File: src/rtl/ifetch_pkg.sv
// ifetch_pkg: fetch state encoding, word-offset width and instruction-buffer entry type
package ifetch_pkg;
  typedef enum logic [1:0] {RUN = 2'd0, MISS_WAIT = 2'd1, MISS_FLUSH = 2'd2} state_t;
  localparam int OFFSET_BITS = 2;
  localparam int ENTRY_AW = 32;
  localparam int ENTRY_DW = 32;
  typedef struct packed {
    logic [ENTRY_AW-1:0] pc;
    logic [ENTRY_DW-1:0] data;
  } entry_t;
endpackage

File: src/rtl/ifetch_fifo.sv
// ifetch_fifo: synchronous FIFO with flush and occupancy count; reads back zero when empty
module ifetch_fifo #(
  parameter int DEPTH = 4,
  parameter int WIDTH = 64
) (
  input  logic                    clk,
  input  logic                    rst,
  input  logic                    flush,
  input  logic                    push,
  input  logic                    pop,
  input  logic [WIDTH-1:0]        wdata,
  output logic [WIDTH-1:0]        rdata,
  output logic                    valid,
  output logic [$clog2(DEPTH):0]  count
);
  localparam int PW = $clog2(DEPTH);
  logic [WIDTH-1:0] mem [DEPTH];
  logic [PW-1:0] wptr, rptr;
  logic do_pop;
  assign valid = count != '0;
  assign do_pop = pop & valid;
  assign rdata = valid ? mem[rptr] : '0;
  always_ff @(posedge clk or posedge rst)
    if (rst) begin
      wptr <= '0;
      rptr <= '0;
      count <= '0;
    end else if (flush) begin
      wptr <= '0;
      rptr <= '0;
      count <= '0;
    end else begin
      wptr <= push ? wptr + PW'(1) : wptr;
      rptr <= do_pop ? rptr + PW'(1) : rptr;
      count <= count + (PW+1)'(push) - (PW+1)'(do_pop);
    end
  always_ff @(posedge clk)
    if (push && !flush) begin
      mem[wptr] <= wdata;
      assert (count != (PW+1)'(DEPTH));
    end
endmodule

File: src/rtl/ifetch_unit.sv
// ifetch_unit: sequential fetch into the icache with miss tracking, redirect flush and a decode buffer
module ifetch_unit import ifetch_pkg::*; #(
  parameter int ADDR_WIDTH = 32,
  parameter int DATA_WIDTH = 32,
  parameter int FIFO_DEPTH = 4,
  parameter logic [ADDR_WIDTH-1:0] RESET_PC = '0
) (
  input  logic                  clk,
  input  logic                  rst,
  input  logic                  redirect_valid,
  input  logic [ADDR_WIDTH-1:0] redirect_pc,
  output logic                  cache_req,
  output logic [ADDR_WIDTH-1:0] cache_addr,
  input  logic [DATA_WIDTH-1:0] cache_data,
  input  logic                  cache_valid,
  input  logic                  cache_stall,
  output logic                  instr_valid,
  output logic [DATA_WIDTH-1:0] instr_data,
  output logic [ADDR_WIDTH-1:0] instr_pc,
  input  logic                  instr_ready
);
  localparam int CW = $clog2(FIFO_DEPTH) + 1;
  state_t state, state_nx;
  logic [ADDR_WIDTH-1:0] pc, pc_nx, pc_inc, resp_pc, push_pc;
  logic inflight, accept, push, pop, unused_ok;
  logic [CW-1:0] occ;
  entry_t wr, rd;
  assign unused_ok = ^redirect_pc[OFFSET_BITS-1:0];
  assign pc_inc = pc + ADDR_WIDTH'(4);
  assign cache_addr = pc;
  // credit counts the hit still in flight so a full buffer never gets pushed
  assign cache_req = state == RUN && !redirect_valid &&
                     ({1'b0, occ} + (CW+1)'(inflight)) < (CW+1)'(FIFO_DEPTH);
  assign accept = cache_req & ~cache_stall;
  assign pop = instr_valid & instr_ready;
  always_comb begin
    state_nx = state;
    pc_nx = pc;
    push = 1'b0;
    push_pc = resp_pc;
    if (redirect_valid) begin
      pc_nx = {redirect_pc[ADDR_WIDTH-1:OFFSET_BITS], OFFSET_BITS'(0)};
      // a miss response landing with the redirect is consumed, so nothing is left to flush
      state_nx = (state == RUN || cache_valid) ? RUN : MISS_FLUSH;
    end else if (state == RUN) begin
      push = inflight & cache_valid;
      pc_nx = accept ? pc_inc : pc;
      state_nx = (cache_req & cache_stall) ? MISS_WAIT : RUN;
    end else if (cache_valid) begin
      push = state == MISS_WAIT;
      push_pc = pc;
      pc_nx = state == MISS_WAIT ? pc_inc : pc;
      state_nx = RUN;
    end
  end
  always_ff @(posedge clk or posedge rst)
    if (rst) begin
      state <= RUN;
      pc <= RESET_PC;
      resp_pc <= '0;
      inflight <= 1'b0;
    end else begin
      state <= state_nx;
      pc <= pc_nx;
      inflight <= accept;
      resp_pc <= accept ? pc : resp_pc;
    end
  assign wr = {ENTRY_AW'(push_pc), ENTRY_DW'(cache_data)};
  assign instr_pc = rd.pc[ADDR_WIDTH-1:0];
  assign instr_data = rd.data[DATA_WIDTH-1:0];
  ifetch_fifo #(.DEPTH(FIFO_DEPTH), .WIDTH($bits(entry_t))) u_fifo (
    .clk(clk),
    .rst(rst),
    .flush(redirect_valid),
    .push(push),
    .pop(pop),
    .wdata(wr),
    .rdata(rd),
    .valid(instr_valid),
    .count(occ)
  );
endmodule

File: config.mk
export PLATFORM = ihp-sg13g2
export DESIGN_NAME = ifetch_unit
export DESIGN_NICKNAME = d
export VERILOG_FILES = /design/src/rtl/ifetch_pkg.sv /design/src/rtl/ifetch_fifo.sv /design/src/rtl/ifetch_unit.sv
export SDC_FILE = /design/constraint.sdc
export NUM_CORES = 1
export LEC_CHECK = 0
export ABC_AREA = 1
export BUFFER_PORTS_ARGS = -buffer_cell sg13g2_buf_2
export CAP_MARGIN = 20
export CELL_PAD_IN_SITES_DETAIL_PLACEMENT = 2
export CELL_PAD_IN_SITES_GLOBAL_PLACEMENT = 2
export CORE_MARGIN = 35
export CORE_UTILIZATION = 30
export CTS_CLUSTER_DIAMETER = 30
export DETAILED_ROUTE_END_ITERATION = 8
export GPL_TIMING_DRIVEN = 0
export PLACE_DENSITY = 0.77
export SLEW_MARGIN = 25
export SYNTH_ARGS = -nofsm -noshare
export SYNTH_HDL_FRONTEND = slang
export SYNTH_SLANG_ARGS = --single-unit
File: constraint.sdc
create_clock -name clk -period 3 [get_ports clk]
set_input_delay 0.75 -clock clk [delete_from_list [all_inputs] [get_ports clk]]
set_output_delay 0.75 -clock clk [all_outputs]
set_load 0.1 [all_outputs]
==> impl_metrics.toml, run 1 <==
[synth]
synthTopCellsByArea = "dfrbpq_1 56%, o21ai_1 12%, nand2_1 7.5%"
yosys_register_bits = 318
synth_area_um2 = 27900
synthSimpleGateAreaFrac_pct = 17.1
syn_area_per_cell_um2 = 15.5
synth_xor_area_share_pct = 0.520
yosysTopAreaCellShare_pct = 55.8
yosysUniqueCellTypes = 24
yosys_warnings = 1
ys.flop_type = "dfrbpq_1"
synth_compound_area_share_pct = 19.7
yosysTopAreaCell = "dfrbpq_1"
synth_common_cells = "362 x o21ai_1, 318 x dfrbpq_1, 288 x nand2_1, 174 x a21oi_1, 147 x inv_1"
yosysMostFrequentCell = "o21ai_1"
synthMuxAreaShare_pct = 0
synth_comb_area_leader = "compound AO/OA/AOI/OAI gates"
ys_seq_area_share_pct = 55.8
syn-instance-count = 1800

[timing]
slew_headroom_pct = 83.9
hold_ws_ns = 0.283
finalSetupViolCount = 0
skew_ns = 0.0186
fanout_violations = 1
drv_slew = 0
period_share_pct = 95.7
rsz0062_at_grt = "true"
final_hold_viol_count = 0
period_minus_slack_ns = 2.87
tightest_slew_ns = 0.403
fmax_ghz = 0.348

[layout]
fin_util_pct = 44.8
diodes = 0
fillers = 5814
drive_above_1_share_pct = 15.4
syn_to_final_growth_pct = 46.3
finalNonFillerCells = 2590
finalInstanceArea_um2 = 40800
num-nets-final = 2591

[power_and_ir_drop]
p_total_mw = 24.6
p_per_area_nw_per_um2 = 603
ir_worst_vdd_uv = 13700
leakage_nw = 3430

[setup_path]
r2r_slack_ns = 0.13
crit_path_max_fanout = 8
timing_worst_setup_path_type = "flop to output pin"
endpoint_kind = "output pin"
arrival_ns = 2.12
critPathLaunch = "u_fifo.rptr[1]"
r2r_start = "cache_addr[2]"
timing.rr.end = "cache_addr[31]"
critPathCapture = "instr_pc[11]"
required_ns = 2.25
rr_worst_depth = 19
critPathLaunchType = "flop"

[floorplanning]
fp.dieH_um = 375
die_area_um2 = 141000
start_util_pct = 30.7
io-pin-count = 168
die-width_um = 375
rows = 79
taps = 0
core_area_um2 = 91000

[global_route]
antenna_found_initial = 0
grt_max_degree = 17
grt_use_metal2_pct = 21.3
grt-busiest-layer = "Metal2"
grt_pass1_vias = 16200
overflow = 0
grt_pass1_wl_um = 134000
use_metal3_pct = 12.8
grtUsagemetal4_pct = 0.0293
grtUsageTotal_pct = 8.33

[drt]
drc = 0
wl_um = 92100
antenna_left = 0
post_drt_via_cell_ratio = 5.75
wl_metal4_um = 1350
drt-metal2-wl_um = 51900
dr.pass1.iters = 5
via_count = 14900
routedWlPerCell_um = 35.6
drt-initial-drc-count = 705
wl_metal3_um = 38800

[clock_network]
clockBufferDepth = 4
holdBufCountCts = 0
cts_tree = "built"
clk_root_buffer_cell = "buf_16"
h-tree-depth = 5
clkTransAtPathRegs_ns = 0.02
cts_made_buffers = 162
clkSinkCount = 318
insertion_delay_ns = 0.40

[worst_hold_path]
min-delay-start = "u_fifo.mem[1][39]"
hold_class = "flop to flop"

[outcome]
status = "complete, but fails checks"
violations = "fanout limit"

[placement]
place_area_um2 = 32200
io_buffers = 160
hpwlAfterDp_um = 67100
gp_congestion = 0.530
dp_cells = 2346

[flow_run]
drv_cap = 0
## worst max-delay path, stage by stage (launching register included)
cell	delay, ns
dfrbpq_1	0.16
buf_1	0.16
inv_1	0.10
buf_1	0.15
buf_2	0.19
buf_1	0.19
buf_2	0.20
nand3_1	0.11
a21oi_1	0.22
buf_4	0.25
## sequential cells by signal (all words and copies together) (netlist names)
register	flops
u_fifo.wptr	2
state	2
inflight	1
u_fifo.count	3
cache_addr	30
u_fifo.mem	248
u_fifo.rptr	2
resp_pc	30
## what timing repair did
action,in CTS,in global routing
pin swaps,1,4
resized for setup,15,21
hold endpoints to repair,0,0
setup buffers,3,8
setup endpoints to repair,46,50
## per-stage QoR
stage / setup TNS, ns / worst slack (ns)
3_3_place_gp: 0 / 0.109
5_1_grt: -0.153 / -0.0987
6_report: 0 / 0.129
2_1_floorplan: 0 / 0.263
3_5_place_dp: -0.356 / -0.0514
4_1_cts: 0 / 0.00716
## layout by cell type, fill, tap and decap left out, drive strengths merged
master,Yosys,layout
nand4,5,5
buf,140,627
and3,2,2
xnor2,10,10
nor3,13,13
a22oi,9,9
tiehi,1,248
nand3b,1,1
or2,1,1
nand2,289,289
dfrbpq,318,318
o21ai,362,362
a21o,43,43
tielo,1,4
nor2,73,73
nor2b,4,4
nand3,73,73
nand2b,129,129
inv,152,205
a21oi,174,174
## per-layer routing
metal,share of wire [%],vias to the layer above
Metal1,-,7494
Metal2,56,7212
Metal3,42,190
Metal4,1.5,4
Metal5,0.0043,-
## worst min-delay path by stage
stage | endpoint | depth (start not counted)
6_report | u_fifo.mem[1][39] | 2
3_5_place_dp | u_fifo.mem[1][39] | 2
5_1_grt | u_fifo.mem[1][39] | 2
3_3_place_gp | u_fifo.mem[0][26] | 2
4_1_cts | u_fifo.mem[1][39] | 2
2_1_floorplan | u_fifo.mem[0][0] | 2
## where the power goes
part / total, mW / internal, mW / switching, mW
clock: 11.3 / 8.68 / 2.65
combinational: 5.56 / 1.37 / 4.19
sequential: 7.74 / 7.31 / 0.424
total: 24.6 / 17.4 / 7.26
## final cells by class
type | instances | area, µm² | area share [%]
sequential | 318 | 15600 | 38.2
multi-input combinational | 1188 | 10500 | 25.6
clock buffer | 180 | 8100 | 19.8
timing repair buffer | 307 | 2630 | 6.45
tie | 252 | 1830 | 4.48
buffer | 140 | 1060 | 2.60
inverter | 152 | 836 | 2.05
clock inverter | 53 | 321 | 0.787
## logic make-up after synthesis
logic type	count (synthesis)
AND/OR/NAND/NOR	590
AO/OA/AOI/OAI	588
flip-flops	318
XOR/XNOR	10
buffers and inverters	292
other	2
(Power assumes the default switching activity.)
==> run 2: changes to the inputs <==
--- a/config.mk
+++ b/config.mk
@@ -5,7 +5,6 @@
 export SDC_FILE = /design/constraint.sdc
 export NUM_CORES = 1
 export LEC_CHECK = 0
-export ABC_AREA = 1
 export BUFFER_PORTS_ARGS = -buffer_cell sg13g2_buf_2
 export CAP_MARGIN = 20
 export CELL_PAD_IN_SITES_DETAIL_PLACEMENT = 2
@@ -15,7 +14,8 @@
 export CTS_CLUSTER_DIAMETER = 30
 export DETAILED_ROUTE_END_ITERATION = 8
 export GPL_TIMING_DRIVEN = 0
-export PLACE_DENSITY = 0.77
+export PLACE_DENSITY = 0.71
+export SKIP_CTS_REPAIR_TIMING = 1
 export SLEW_MARGIN = 25
 export SYNTH_ARGS = -nofsm -noshare
 export SYNTH_HDL_FRONTEND = slang
==> run 2 against run 1 <==
  * The flow still finishes with violations (fanout limit)
  * Final cell count fell by 27%
  * Worst setup slack better by 0.13 ns
  * Sequential share of layout area rose by 2.9 points
  * Maximum frequency is 4.9% higher
  * Critical path depth rose by 1
  * Synthesized cell count down 34%
  * Clock skew decreased by 0.0010 ns
  * Sequential power shrank 6.8%
  * Clock power decreased by 22%
  * Combinational power down 62%
==> impl_metrics.toml, run 2 <==
[outcome]
status = "complete, but fails checks"
violations = "fanout limit"

[floorplanning]
io-pin-count = 168
core_area_um2 = 90200
start_util_pct = 30.4
rows = 79
taps = 0
die_area_um2 = 139000
die-width_um = 372
fp.dieH_um = 372

[setup_path]
critPathLaunchType = "flop"
path_cells = "buf_2 > buf_1 > or3_1 > buf_1 > buf_1 > buf_8 > buf_1 > buf_1 > and2_1 > buf_2"
r2r_start = "state[1]"
cp_slowest_cell = "buf_2"
timing.rr.end = "u_fifo.mem[2][39]"
endpoint_kind = "output pin"
cpPeakStageDelay_ns = 0.23
r2r_slack_ns = 0.79
crit_path_max_fanout = 8
required_ns = 2.25
timing_worst_setup_path_type = "flop to output pin"
arrival_ns = 1.99
worst_path_most_repeated_cell = "buf_1"
rr_worst_depth = 12

[power_and_ir_drop]
p_seq_share_pct = 39.8
p_sw_mw = 3.72
switching_share_pct = 20.6
p_comb_share_pct = 11.7
p_int_mw = 14.4
p_total_mw = 18.1
leakage_nw = 3560
ir_worst_vdd_uv = 7150
p_per_area_nw_per_um2 = 478
p_clk_share_pct = 48.5

[worst_hold_path]
hold_class = "flop to flop"
holdPathEnd = "u_fifo.mem[3][47]"
min-delay-start = "u_fifo.mem[3][47]"
min_path_cells = 2

[global_route]
overflow = 0
grt_pass1_wl_um = 103000
antenna_found_initial = 0
grt_pass1_vias = 12400
grtUsageTotal_pct = 6.72
grt_max_degree = 17

[layout]
max_flop_register = "u_fifo.mem"
diodes = 0
fillers = 5537
syn_to_final_growth_pct = 38.4
largest_register_ffs = 248
finalInstanceArea_um2 = 37900
layout_common_cells = "318 x dfrbpq_1, 248 x tiehi, 218 x buf_2"
final_common_cell = "dfrbpq_1"
fin_util_pct = 42.1
num-nets-final = 1895
drive_above_1_share_pct = 23.1

[placement]
place_area_um2 = 31400
gp_congestion = 0.517
io_buffers = 160
hpwlAfterDp_um = 53800

[clock_network]
clkTransAtPathRegs_ns = 0.02
cts_tree = "built"
insertion_delay_ns = 0.35
clkSinkCount = 318
clockBufferDepth = 3
clk_root_buffer_cell = "buf_16"
h-tree-depth = 4
cts_made_buffers = 127

[drt]
dr.pass1.iters = 4
wl_um = 70800
post_drt_via_cell_ratio = 5.68
routedWlPerCell_um = 37.3
drt-initial-drc-count = 396
antenna_left = 0
via_count = 10800
drc = 0

[synth]
yosys_register_bits = 318
yosys_warnings = 1
syn-instance-count = 1193
synth_common_cells = "318 x dfrbpq_1, 196 x mux2_1, 84 x nand2_1, 75 x o21ai_1, 74 x a21oi_1"
syn_area_per_cell_um2 = 23.0
ys_seq_area_share_pct = 56.8
yosysTopAreaCellShare_pct = 56.8
synth_area_um2 = 27400
yosysMostFrequentCell = "dfrbpq_1"
ys.flop_type = "dfrbpq_1"
yosysUniqueCellTypes = 34
synthTopCellsByArea = "dfrbpq_1 57%, mux2_1 13%, mux4_1 8.6%"
yosysTopAreaCell = "dfrbpq_1"

[timing]
fanout_violations = 1
skew_ns = 0.0176
finalSetupViolCount = 0
tightest_slew_ns = 0.389
rsz0062_at_grt = "false"
drv_slew = 0
setup_tns_ns = 0
period_minus_slack_ns = 2.74
period_share_pct = 91.2
final_hold_viol_count = 0
slew_headroom_pct = 84.5
fmax_ghz = 0.365

[flow_run]
drv_cap = 0
-- run 2: power groups by stage --
stage / sequential [mW] / combinational, mW / clock, mW
2_1_floorplan: 7.26 / 1.49 / 0
3_3_place_gp: 7.22 / 2.04 / 0
3_5_place_dp: 7.24 / 2.12 / 0
4_1_cts: 7.22 / 2.15 / 8.85
5_1_grt: 7.28 / 2.30 / 9.07
6_report: 7.21 / 2.12 / 8.79
-- run 2: worst max-delay path by stage --
| stage | from | cells past startpoint | endpoint | slack (ns) |
|---|---|---|---|---|
| global placement | rst | 2 | resp_pc[15] | 0.11 |
| finish | u_fifo.count[0] | 10 | instr_data[29] | 0.26 |
| detailed placement | u_fifo.count[0] | 10 | instr_pc[22] | 0.19 |
| global route | u_fifo.count[0] | 10 | instr_pc[22] | 0.01 |
| floorplan | rst | 1 | cache_addr[10] | 0.82 |
| CTS | u_fifo.count[0] | 10 | instr_pc[22] | -0.19 |
-- run 2: layout make-up --
type	count	area [µm²]	area share, %
Buffer	111	1230	3.23
Inverter	17	94.3	0.249
Clock inverter	64	421	1.11
Clock buffer	139	6110	16.1
Tie cell	252	1830	4.82
Multi-Input combinational cell	745	10500	27.7
Timing Repair Buffer	253	2180	5.73
Sequential cell	318	15600	41.1
-- run 2: cells by family after synthesis --
logic type	synth area share, %
xor gates and xnor gates	1.75
buffers and inverters	4.82
muxes	21.6
DFF	56.8
AOI/OAI and AO/OA	5.09
and+or+nand+nor	9.89
other	0.0529
-- run 2: metal layers --
layer | track usage [%] | vias up | part of all wire (%) | routed length (µm)
Metal1 | - | 5643 | - | -
Metal4 | 0.0997 | 0 | 1.4 | 966
Metal5 | 0 | - | 0 | 0
Metal2 | 15.9 | 5075 | 52 | 37000
Metal3 | 11.3 | 77 | 46 | 32800
-- run 2: stage by stage --
stage | hold slack, ns | setup WS [ns] | std cells
6_report | 0.284 | 0.263 | 1899
5_1_grt | 0.298 | 0.0101 | 1899
4_1_cts | 0.284 | -0.191 | 1899
3_5_place_dp | 0.278 | 0.191 | 1696
3_3_place_gp | 0.272 | 0.113 | 1603
2_1_floorplan | 0.262 | 0.821 | 1443
-- run 2: worst max-delay path, delay by kind of cell (launching register included) --
family	cells	cell delay (ns)
AND/OR/NAND/NOR	2	0.29
flip-flops	1	0.16
buffers and inverters	8	1.19
==> run 3: changes to the inputs <==
--- a/config.mk
+++ b/config.mk
@@ -9,10 +9,12 @@
 export CAP_MARGIN = 20
 export CELL_PAD_IN_SITES_DETAIL_PLACEMENT = 2
 export CELL_PAD_IN_SITES_GLOBAL_PLACEMENT = 2
+export CORE_ASPECT_RATIO = 0.5
 export CORE_MARGIN = 35
 export CORE_UTILIZATION = 30
 export CTS_CLUSTER_DIAMETER = 30
 export DETAILED_ROUTE_END_ITERATION = 8
+export GPL_ROUTABILITY_DRIVEN = 0
 export GPL_TIMING_DRIVEN = 0
 export PLACE_DENSITY = 0.71
 export SKIP_CTS_REPAIR_TIMING = 1
==> run 3 against run 2 <==
  * The run still ends with fanout limit unresolved
  * Worst hold slack got worse by 0.0013 ns
  * Global-route usage fell by 0.35 points
  * Routed wire length fell by 0.56%
  * Sequential share of layout area rose by 0.72 points
  * Maximum frequency fell by 3.1%
  * Clock-buffer cell count fell by 8
  * Flip-flop and latch count did not move
  * Critical path type unchanged
==> impl_metrics.toml, run 3 (same netlist as run 2, synthesis figures left out) <==
[outcome]
status = "complete, but fails checks"
violations = "fanout limit"

[power_and_ir_drop]
leakage_nw = 3510
ir_worst_vdd_uv = 18600
p_per_area_nw_per_um2 = 466

[timing]
skew_ns = 0.0148
rsz0062_at_grt = "false"
final_hold_viol_count = 0
period_minus_slack_ns = 2.82
fmax_ghz = 0.354
fanout_violations = 1
period_share_pct = 94.1
tightest_slew_ns = 0.370
drv_slew = 0
hold_ws_ns = 0.282
finalSetupViolCount = 0
slew_headroom_pct = 85.3

[drt]
drt-initial-drc-count = 350
via_count = 10600
antenna_left = 0
dr.pass1.iters = 4
drc = 0
routedWlPerCell_um = 37.5
wl_um = 70400
post_drt_via_cell_ratio = 5.65

[layout]
diodes = 0
drive_above_1_share_pct = 22.9
fin_util_pct = 42.0
final_common_cell = "dfrbpq_1"
num-nets-final = 1876
layout_common_cells = "318 x dfrbpq_1, 248 x tiehi, 216 x buf_2"
largest_register_ffs = 248
fillers = 5396
syn_to_final_growth_pct = 36.0
finalInstanceArea_um2 = 37300
max_flop_register = "u_fifo.mem"

[worst_hold_path]
hold_class = "flop to flop"

[clock_network]
clkTransAtPathRegs_ns = 0.02
h-tree-depth = 4
insertion_delay_ns = 0.33
clk_root_buffer_cell = "buf_16"
cts_tree = "built"
cts_made_buffers = 108
clockBufferDepth = 3
clkSinkCount = 318

[setup_path]
critPathLaunchType = "flop"
path_cells = "buf_2 > buf_1 > buf_2 > buf_2 > mux4_1 > and2_1 > buf_2"
worst_path_most_repeated_cell = "buf_2"
timing_worst_setup_path_type = "flop to output pin"
critical_path_buf_inv_count = 5
cpPeakStageDelay_ns = 0.35
cp_slowest_cell = "mux4_1"
crit_path_max_fanout = 8
endpoint_kind = "output pin"
required_ns = 2.25
arrival_ns = 2.07
crit_family = "buffers and inverters"

[global_route]
grt_pass1_vias = 12100
antenna_found_initial = 0
overflow = 0
grt_max_degree = 17
grt_pass1_wl_um = 102000
grtUsageTotal_pct = 6.37

[floorplanning]
rows = 55
die-width_um = 498
core_area_um2 = 88800
start_util_pct = 30.9
die_area_um2 = 141000
io-pin-count = 168
fp.dieH_um = 284
taps = 0

[placement]
hpwlAfterDp_um = 52900
io_buffers = 160
place_area_um2 = 31400

[flow_run]
drv_cap = 0
[run 3: through the flow]
stage / power (mW) / cells / worst slack, ns / setup TNS, ns
finish: 17.4 / 1876 / 0.176 / 0
global route: 17.9 / 1876 / 0.000495 / 0
CTS: 17.5 / 1876 / -0.176 / -3.46
detailed placement: 9.35 / 1696 / 0.247 / 0
global placement: 9.27 / 1603 / 0.0942 / 0
floorplan: 8.75 / 1443 / 0.821 / 0
[run 3: worst reg2reg max path, stage delays in order (launching register included)]
cell and delay [ns]:
dfrbpq_1 0.17, buf_8 0.07, buf_1 0.17, nor2b_2 0.10
nor2b_2 0.12, buf_4 0.12, and4_1 0.17, buf_2 0.14
buf_8 0.11, buf_1 0.29, buf_8 0.17, buf_1 0.25
mux2_1 0.22
[run 3: power by group]
group	switching, mW	internal [mW]
clock	2.11	5.96
combinational	1.18	0.921
sequential	0.308	6.90
[run 3: layer usage]
layer	track usage, %	up-vias	wire [µm]
Metal1	-	5589	-
Metal3	9.10	51	27200
Metal4	0	0	560
Metal2	17.2	4951	42700
Metal5	0	-	0
[run 3: area by class of cell]
type | instances | area, µm² | share of cell area (%)
repair buffers | 253 | 2160 | 5.78
plain buffers | 111 | 1230 | 3.29
clock inverters | 49 | 345 | 0.925
clock buffers | 131 | 5550 | 14.9
flip-flops and latches | 318 | 15600 | 41.8
tie cells | 252 | 1830 | 4.91
inverters | 17 | 94.3 | 0.253
multi-input cells | 745 | 10500 | 28.2
[run 3: final timing paths]
check                                     to  slack, ns  cells past startpoint               from
min reg2reg                u_fifo.mem[1][48]       0.28                      2  u_fifo.mem[1][48]
max reg2reg                u_fifo.mem[2][38]       0.76                     12           state[1]
min in group asynchronous        resp_pc[29]       0.84                      3                rst
min                        u_fifo.mem[1][48]       0.28                      2  u_fifo.mem[1][48]
max in group asynchronous     cache_addr[18]       1.30                      6                rst
max                              instr_pc[8]       0.18                      7     u_fifo.rptr[0]
